`src/rtl/multicycle_control_pkg.sv`:
```
// Shared types and constants for the multicycle processor controller.
//   ctrl_state_t : controller FSM states
//   pc_ms        : next-PC mux select
//   alu_b_ms     : ALU port B select
//   rf_wdat_ms   : register file write-data select
//   dec_t        : opcode/funct classification produced by control_decode
// Optional feature macro used by the top: CTRL_PERF_EN (performance counters).
package multicycle_control_pkg;

  typedef enum logic [2:0] {FETCH, DECODE, EXEC, MEM, WB, HALTED} ctrl_state_t;

  typedef enum logic [1:0] {PC_NPC, PC_JUMP, PC_JRA, PC_BRANCH} pc_ms;
  typedef enum logic [1:0] {AB_RF, AB_SHAMT, AB_EXT32} alu_b_ms;
  typedef enum logic [1:0] {RFW_ALUO, RFW_RAMDATA, RFW_IMM16, RFW_NPC} rf_wdat_ms;

  localparam logic [5:0] OP_RTYPE = 6'h00;
  localparam logic [5:0] OP_J     = 6'h02;
  localparam logic [5:0] OP_JAL   = 6'h03;
  localparam logic [5:0] OP_BEQ   = 6'h04;
  localparam logic [5:0] OP_BNE   = 6'h05;
  localparam logic [5:0] OP_ADDI  = 6'h08;  // first of the I-type ALU group
  localparam logic [5:0] OP_LUI   = 6'h0F;  // last of the I-type ALU group
  localparam logic [5:0] OP_LW    = 6'h23;
  localparam logic [5:0] OP_SW    = 6'h2B;
  localparam logic [5:0] OP_HALT  = 6'h3F;

  localparam logic [5:0] FN_SLL   = 6'h00;
  localparam logic [5:0] FN_SRL   = 6'h02;
  localparam logic [5:0] FN_JR    = 6'h08;

  typedef struct packed {
    logic      halt;
    logic      ld;
    logic      st;
    logic      j;
    logic      jr;
    logic      jal;
    logic      beq;
    logic      bne;
    logic      rf_write;  // instruction writes the register file in WB
    alu_b_ms   alub;      // ALU B select used in EXEC
    rf_wdat_ms rfw;       // write-data select used in WB
  } dec_t;

endpackage

```
`src/rtl/multicycle_control_decode.sv`:
```
// control_decode: combinational opcode/funct classification.
//   opcode, funct : instruction-register fields
//   dec           : instruction class flags and datapath selects
// Opcodes outside the known set decode with every flag clear, so they flow
// through EXEC into WB without a register write (no-op).
module control_decode
  import multicycle_control_pkg::*;
(
  input  logic [5:0] opcode,
  input  logic [5:0] funct,
  output dec_t       dec
);

  logic rtype;

  always_comb begin
    rtype        = (opcode == OP_RTYPE);
    dec          = '0;
    dec.halt     = (opcode == OP_HALT);
    dec.ld       = (opcode == OP_LW);
    dec.st       = (opcode == OP_SW);
    dec.j        = (opcode == OP_J);
    dec.jal      = (opcode == OP_JAL);
    dec.beq      = (opcode == OP_BEQ);
    dec.bne      = (opcode == OP_BNE);
    dec.jr       = rtype && (funct == FN_JR);
    dec.rf_write = (rtype && !dec.jr) || (opcode inside {[OP_ADDI:OP_LUI]}) ||
                   dec.ld || dec.jal;

    if (rtype && (funct == FN_SLL || funct == FN_SRL)) dec.alub = AB_SHAMT;
    else if (rtype || dec.beq || dec.bne)               dec.alub = AB_RF;
    else                                                dec.alub = AB_EXT32;

    if (dec.ld)                  dec.rfw = RFW_RAMDATA;
    else if (opcode == OP_LUI)   dec.rfw = RFW_IMM16;
    else if (dec.jal)            dec.rfw = RFW_NPC;
    else                         dec.rfw = RFW_ALUO;
  end

endmodule

```
`src/rtl/multicycle_control.sv`:
```
// multicycle_control: FSM sequencing a multicycle processor datapath.
//   CLK, nRST            : clock, asynchronous active-low reset
//   opcode, funct        : instruction-register fields (stable after FETCH)
//   zero                 : ALU zero flag for branch resolution in EXEC
//   imem_ready/dmem_ready: memory access completes this cycle
//   pc_sel/alub_sel/rfw_sel : datapath mux selects
//   pc_en, ir_en, rf_wen : register load strobes
//   imem_ren, dmem_ren, dmem_wen : memory requests
//   halt                 : sticky halted indication
// Optional: CTRL_PERF_EN adds instr_cnt (pc_en pulses) and stall_cnt
// (cycles with a memory request waiting on its ready).
module multicycle_control
  import multicycle_control_pkg::*;
(
  input  logic       CLK,
  input  logic       nRST,
  input  logic [5:0] opcode,
  input  logic [5:0] funct,
  input  logic       zero,
  input  logic       imem_ready,
  input  logic       dmem_ready,
  output pc_ms       pc_sel,
  output alu_b_ms    alub_sel,
  output rf_wdat_ms  rfw_sel,
  output logic       pc_en,
  output logic       ir_en,
  output logic       imem_ren,
  output logic       dmem_ren,
  output logic       dmem_wen,
  output logic       rf_wen,
  output logic       halt
`ifdef CTRL_PERF_EN
  ,
  output logic [31:0] instr_cnt,
  output logic [31:0] stall_cnt
`endif
);

  ctrl_state_t state, state_nxt;
  dec_t        dec;

  control_decode u_dec (
    .opcode (opcode),
    .funct  (funct),
    .dec    (dec)
  );

  always_ff @(posedge CLK or negedge nRST)
    if (!nRST) state <= FETCH;
    else       state <= state_nxt;

  always_comb begin
    state_nxt = state;
    case (state)
      FETCH:   state_nxt = imem_ready ? DECODE : FETCH;
      DECODE:  state_nxt = dec.halt ? HALTED : EXEC;
      EXEC:
        if (dec.ld || dec.st)                         state_nxt = MEM;
        else if (dec.j || dec.jr || dec.beq || dec.bne) state_nxt = FETCH;
        else                                          state_nxt = WB;
      MEM:     if (dmem_ready) state_nxt = dec.ld ? WB : FETCH;
      WB:      state_nxt = FETCH;
      HALTED:  state_nxt = HALTED;
      default: state_nxt = FETCH;
    endcase
  end

  // Strobes are qualified with nRST so that asserting reset silences them
  // in the same instant, even though state itself resets to FETCH.
  always_comb begin
    pc_sel   = PC_NPC;
    alub_sel = AB_RF;
    rfw_sel  = RFW_ALUO;
    pc_en    = 1'b0;
    ir_en    = 1'b0;
    imem_ren = 1'b0;
    dmem_ren = 1'b0;
    dmem_wen = 1'b0;
    rf_wen   = 1'b0;
    halt     = 1'b0;
    if (nRST) begin
      case (state)
        FETCH: begin
          imem_ren = 1'b1;
          ir_en    = imem_ready;
        end
        EXEC: begin
          alub_sel = dec.alub;
          if (dec.j) begin
            pc_sel = PC_JUMP;
            pc_en  = 1'b1;
          end else if (dec.jr) begin
            pc_sel = PC_JRA;
            pc_en  = 1'b1;
          end else if (dec.beq || dec.bne) begin
            pc_sel = ((dec.beq && zero) || (dec.bne && !zero)) ? PC_BRANCH : PC_NPC;
            pc_en  = 1'b1;
          end
        end
        MEM: begin
          dmem_ren = dec.ld;
          dmem_wen = dec.st;
          pc_en    = dec.st && dmem_ready;
        end
        WB: begin
          rfw_sel = dec.rfw;
          rf_wen  = dec.rf_write;
          pc_en   = 1'b1;
          pc_sel  = dec.jal ? PC_JUMP : PC_NPC;
        end
        HALTED:  halt = 1'b1;
        default: ;
      endcase
    end
  end

`ifdef CTRL_PERF_EN
  always_ff @(posedge CLK or negedge nRST)
    if (!nRST) begin
      instr_cnt <= '0;
      stall_cnt <= '0;
    end else begin
      if (pc_en) instr_cnt <= instr_cnt + 32'd1;
      if ((imem_ren && !imem_ready) || ((dmem_ren || dmem_wen) && !dmem_ready))
        stall_cnt <= stall_cnt + 32'd1;
    end
`endif

endmodule

```
`config.mk`:
```
export PLATFORM = asap7
export DESIGN_NAME = multicycle_control
export DESIGN_NICKNAME = d
export VERILOG_FILES = /design/src/rtl/multicycle_control_pkg.sv /design/src/rtl/multicycle_control_decode.sv /design/src/rtl/multicycle_control.sv
export SDC_FILE = /design/constraint.sdc
export NUM_CORES = 1
export LEC_CHECK = 0
export ABC_AREA = 1
export BUFFER_PORTS_ARGS = -buffer_cell BUFx2_ASAP7_75t_R
export CAP_MARGIN = 10
export CORE_UTILIZATION = 51
export CORNER = TC
export DETAILED_ROUTE_END_ITERATION = 8
export PLACE_DENSITY = 0.81
export SLEW_MARGIN = 20
export SYNTH_ARGS = -nofsm -noshare
export SYNTH_HDL_FRONTEND = slang
export SYNTH_HIERARCHICAL = 1
export SYNTH_MINIMUM_KEEP_SIZE = 0
export SYNTH_SLANG_ARGS = --single-unit
```
`constraint.sdc`:
```
# times in ps, capacitances in fF
create_clock -name CLK -period 270 [get_ports CLK]
set_clock_uncertainty 15 [all_clocks]
set_input_delay 54 -clock CLK [delete_from_list [all_inputs] [get_ports CLK]]
set_output_delay 54 -clock CLK [all_outputs]
set_load 10 [all_outputs]
```
==> key figures <==
Final layout
  • FILL cells: 49
  • Synth-to-layout area growth: 71.6%
  • Share of layout cells above drive strength 1: 59.4%
  • Top reg by flops: state
  • Finished Core Util: 94.3%
  • Largest regs: state (3)
  • Antenna cells: 0
  • Final nets: 183
  • Largest register FFs: 3

STA
  • Crit path time final: 297 ps
  • Post-route clock period utilization: 110%
  • Finish-stage setup viols: 12
  • Hold Slack: 23.9 ps
  • Slew Viols, Final: 0
  • Worst slew margin: 81.5%
  • RSZ-0062 raised after global routing: true
  • PnR worst setup slack: -27.3 ps
  • Worst slew pin tran: 59.3 ps
  • Fin Setup TNS: -233 ps
  • FMAX: 3360 MHz
  • Fin. Hold Viols: 0

Drt
  • Drt drc: 0
  • Wire length on M3: between 150 and 200 um
  • Drt initial violations: 14
  • WL/cell: 1.77 um
  • M4 routed WL: 28 um
  • Vias per cell: 5.93
  • Vias: 1169
  • Post-route ant nets: 0
  • First-pass DRT Iterations: 2
  • WL final: roughly 350 um
  • M2 WL: 111 um
  • Max Used Layer: M5

Global route
  • Gr usage total: about 10%
  • First-pass GRT wire length: 536 um
  • Largest net degree at the start of global routing: 10
  • Grt total ovfl: 0
  • Number of global-route vias before repair: 1214

Synthesis
  • Post-synthesis sequential area ratio: between 10% and 20%
  • Syn Inst Count: 100
  • Synthesized area: 10.9 um^2
  • Register bit total from synthesis: 3
  • Synth warn: 33
  • Distinct cells, synth: 25
  • Synthesized area per cell: 0.109 um^2

Clocking
  • Worst skew pair latency: 36 ps
  • Register clock-pin slew on the reported worst setup and hold paths: between 10 and 15 ps
  • H-tree Lvls: 1
  • TritonCTS clock tree: built
  • Clock Path Buffers: 2
  • Sink Count: 3
  • CTS Buf Count: 3
  • CTS Root Cell: BUFx2

Setup path
  • Crit path kind: register to output pin
  • Arr. time, crit path: between 200 and 250 ps
  • Slowest-stage cell, CP: DFFASRHQNx1
  • Largest fanout on the critical path: 4
  • Most used cell, CP: NAND2x2
  • Worst Setup Start Kind: register
  • Slowest stage delay, CP: 79 ps
  • Worst endpoint required time: 201 ps
  • CP cell instances: NAND2x2 -> NOR2x2 -> NAND2x2 -> NOR3x1 -> BUFx6f
  • Crit. End Element: output pin

Flow run
  • Max-Cap Viols: 0

Status
  • Outcome: finished with violations
  • Failing checks: negative setup slack

Pwr
  • Pwr Density: 14100 nW/um^2
  • Switch Pwr: 0.126 mW
  • Comb power frac: 79.9%
  • Reg power frac: a little under an eighth
  • Worst VDD drop: 6600 uV
  • Sw Share: 48.1%
  • P_int: approximately 0.14 mW
  • Clock share of power: 8.5%
  • Leakage: ~21 nW

Floorplanning
  • DIE HEIGHT: 6.62 um
  • Initial Utilization: 54.9%
  • Rows: 16
  • I/O pin count: 30
  • Core area: 19.8 um^2
  • Area of the die: ~44 um^2
  • Die W: around 6.6 um

Place
  • # port buffers: 29
  • GPL Wtd Cong: roughly 0.49
  • Hpwl dp: 223 um
  • Worst slack, placed: -40.7 ps

Worst hold path
  • Hold Crit Class: input pin to asynchronous set/reset pin
cells in the mapped netlist, drive strengths merged:
cell / number / area share, %
OR3: 4 / 3.2
NOR2: 23 / 21
AND4: 2 / 2.1
AO21: 1 / 0.80
BUF: 2 / 2.0
DFFASRHQN: 3 / 10
AOI22: 1 / 1.3
OR2: 1 / 0.80
AND2: 6 / 5.9
INV: 14 / 6.4
NAND3: 2 / 4.1
TIEHI: 1 / 0.40
OAI21: 3 / 3.2
AOI21: 7 / 7.5
AND3: 13 / 13
NAND2: 13 / 12
NOR3: 4 / 5.9
power groups by stage:
stage	sequential, mW	clock (mW)	combinational (mW)
floorplan	0.0336	0	0.112
global placement	0.0313	0	0.155
detailed placement	0.0316	0	0.158
CTS	0.0305	0.0218	0.195
global route	0.0313	0.0232	0.215
finish	0.0304	0.0225	0.210
worst max-delay path, delay by kind of cell, from the launching register on:
family | cells | cell delay [ps]
simple gates | 4 | 86
buf+inv | 1 | 25
flops | 1 | 79
path summary, 6_finish.rpt:
kind | depth (start not counted) | start | end | slack (ps)
min | 2 | nRST | state[2] | 24
max in group asynchronous | 2 | nRST | state[0] | 199
min reg2reg | 4 | state[1] | state[1] | 96
max | 5 | state[2] | pc_sel[1] | -27
min in group CLK | 4 | dmem_ready | state[0] | 46
max reg2reg | 7 | state[2] | state[0] | 33
routing by layer:
| metal | track usage (%) | up-vias |
|---|---|---|
| M7 | 0 | - |
| M6 | 0 | 0 |
| M5 | 5.62 | 0 |
| M4 | 3.63 | 26 |
| M3 | 22.1 | 88 |
| M2 | 18.0 | 607 |
| M1 | - | 448 |
cell families (layout without fill, tap and decap cells):
group,after synthesis,in the layout,share of synthesized area [%]
buffers and inverters,16,79,8.43
AND/OR/NAND/NOR,68,68,67.9
flip-flops,3,3,10.4
other,1,3,0.402
AO/OA/AOI/OAI,12,12,12.9
cells in the final DEF, fill, tap and decap left out, drive strengths merged, types with 2 or more instances in the layout:
cell type,instances
AND2,6
AND3,13
AND4,2
AOI21,7
BUF,65
DFFASRHQN,3
INV,14
NAND2,13
NAND3,2
NOR2,23
NOR3,4
OAI21,3
OR3,4
TIEHI,3
what timing repair did:
| action | 4_1_cts | 5_1_grt |
|---|---|---|
| setup buffers | 8 | 1 |
| endpoints found under the setup margin | 13 | 13 |
| hold buffers | 0 | 0 |
| resized for setup | 52 | 2 |
| pin swaps | 15 | 3 |
per-stage QoR:
stage | total power, mW | std cells | instance area (um^2)
floorplan | 0.146 | 102 | 11.1
global placement | 0.186 | 184 | 16.0
detailed placement | 0.189 | 184 | 16.0
CTS | 0.247 | 196 | 18.5
global route | 0.269 | 197 | 18.7
finish | 0.263 | 197 | 18.7
final cells by class:
cell class / instances / area [um^2] / area share (%)
inverters: 14 / 0.744 / 3.98
tie cells: 3 / 0.131 / 0.702
repair buffers: 61 / 6.39 / 34.2
flip-flops and latches: 3 / 1.14 / 6.08
well taps: 32 / 0.933 / 4.99
clock buffers: 4 / 0.292 / 1.56
multi-input cells: 80 / 9.07 / 48.5
Power figures use the tool's default switching activity.
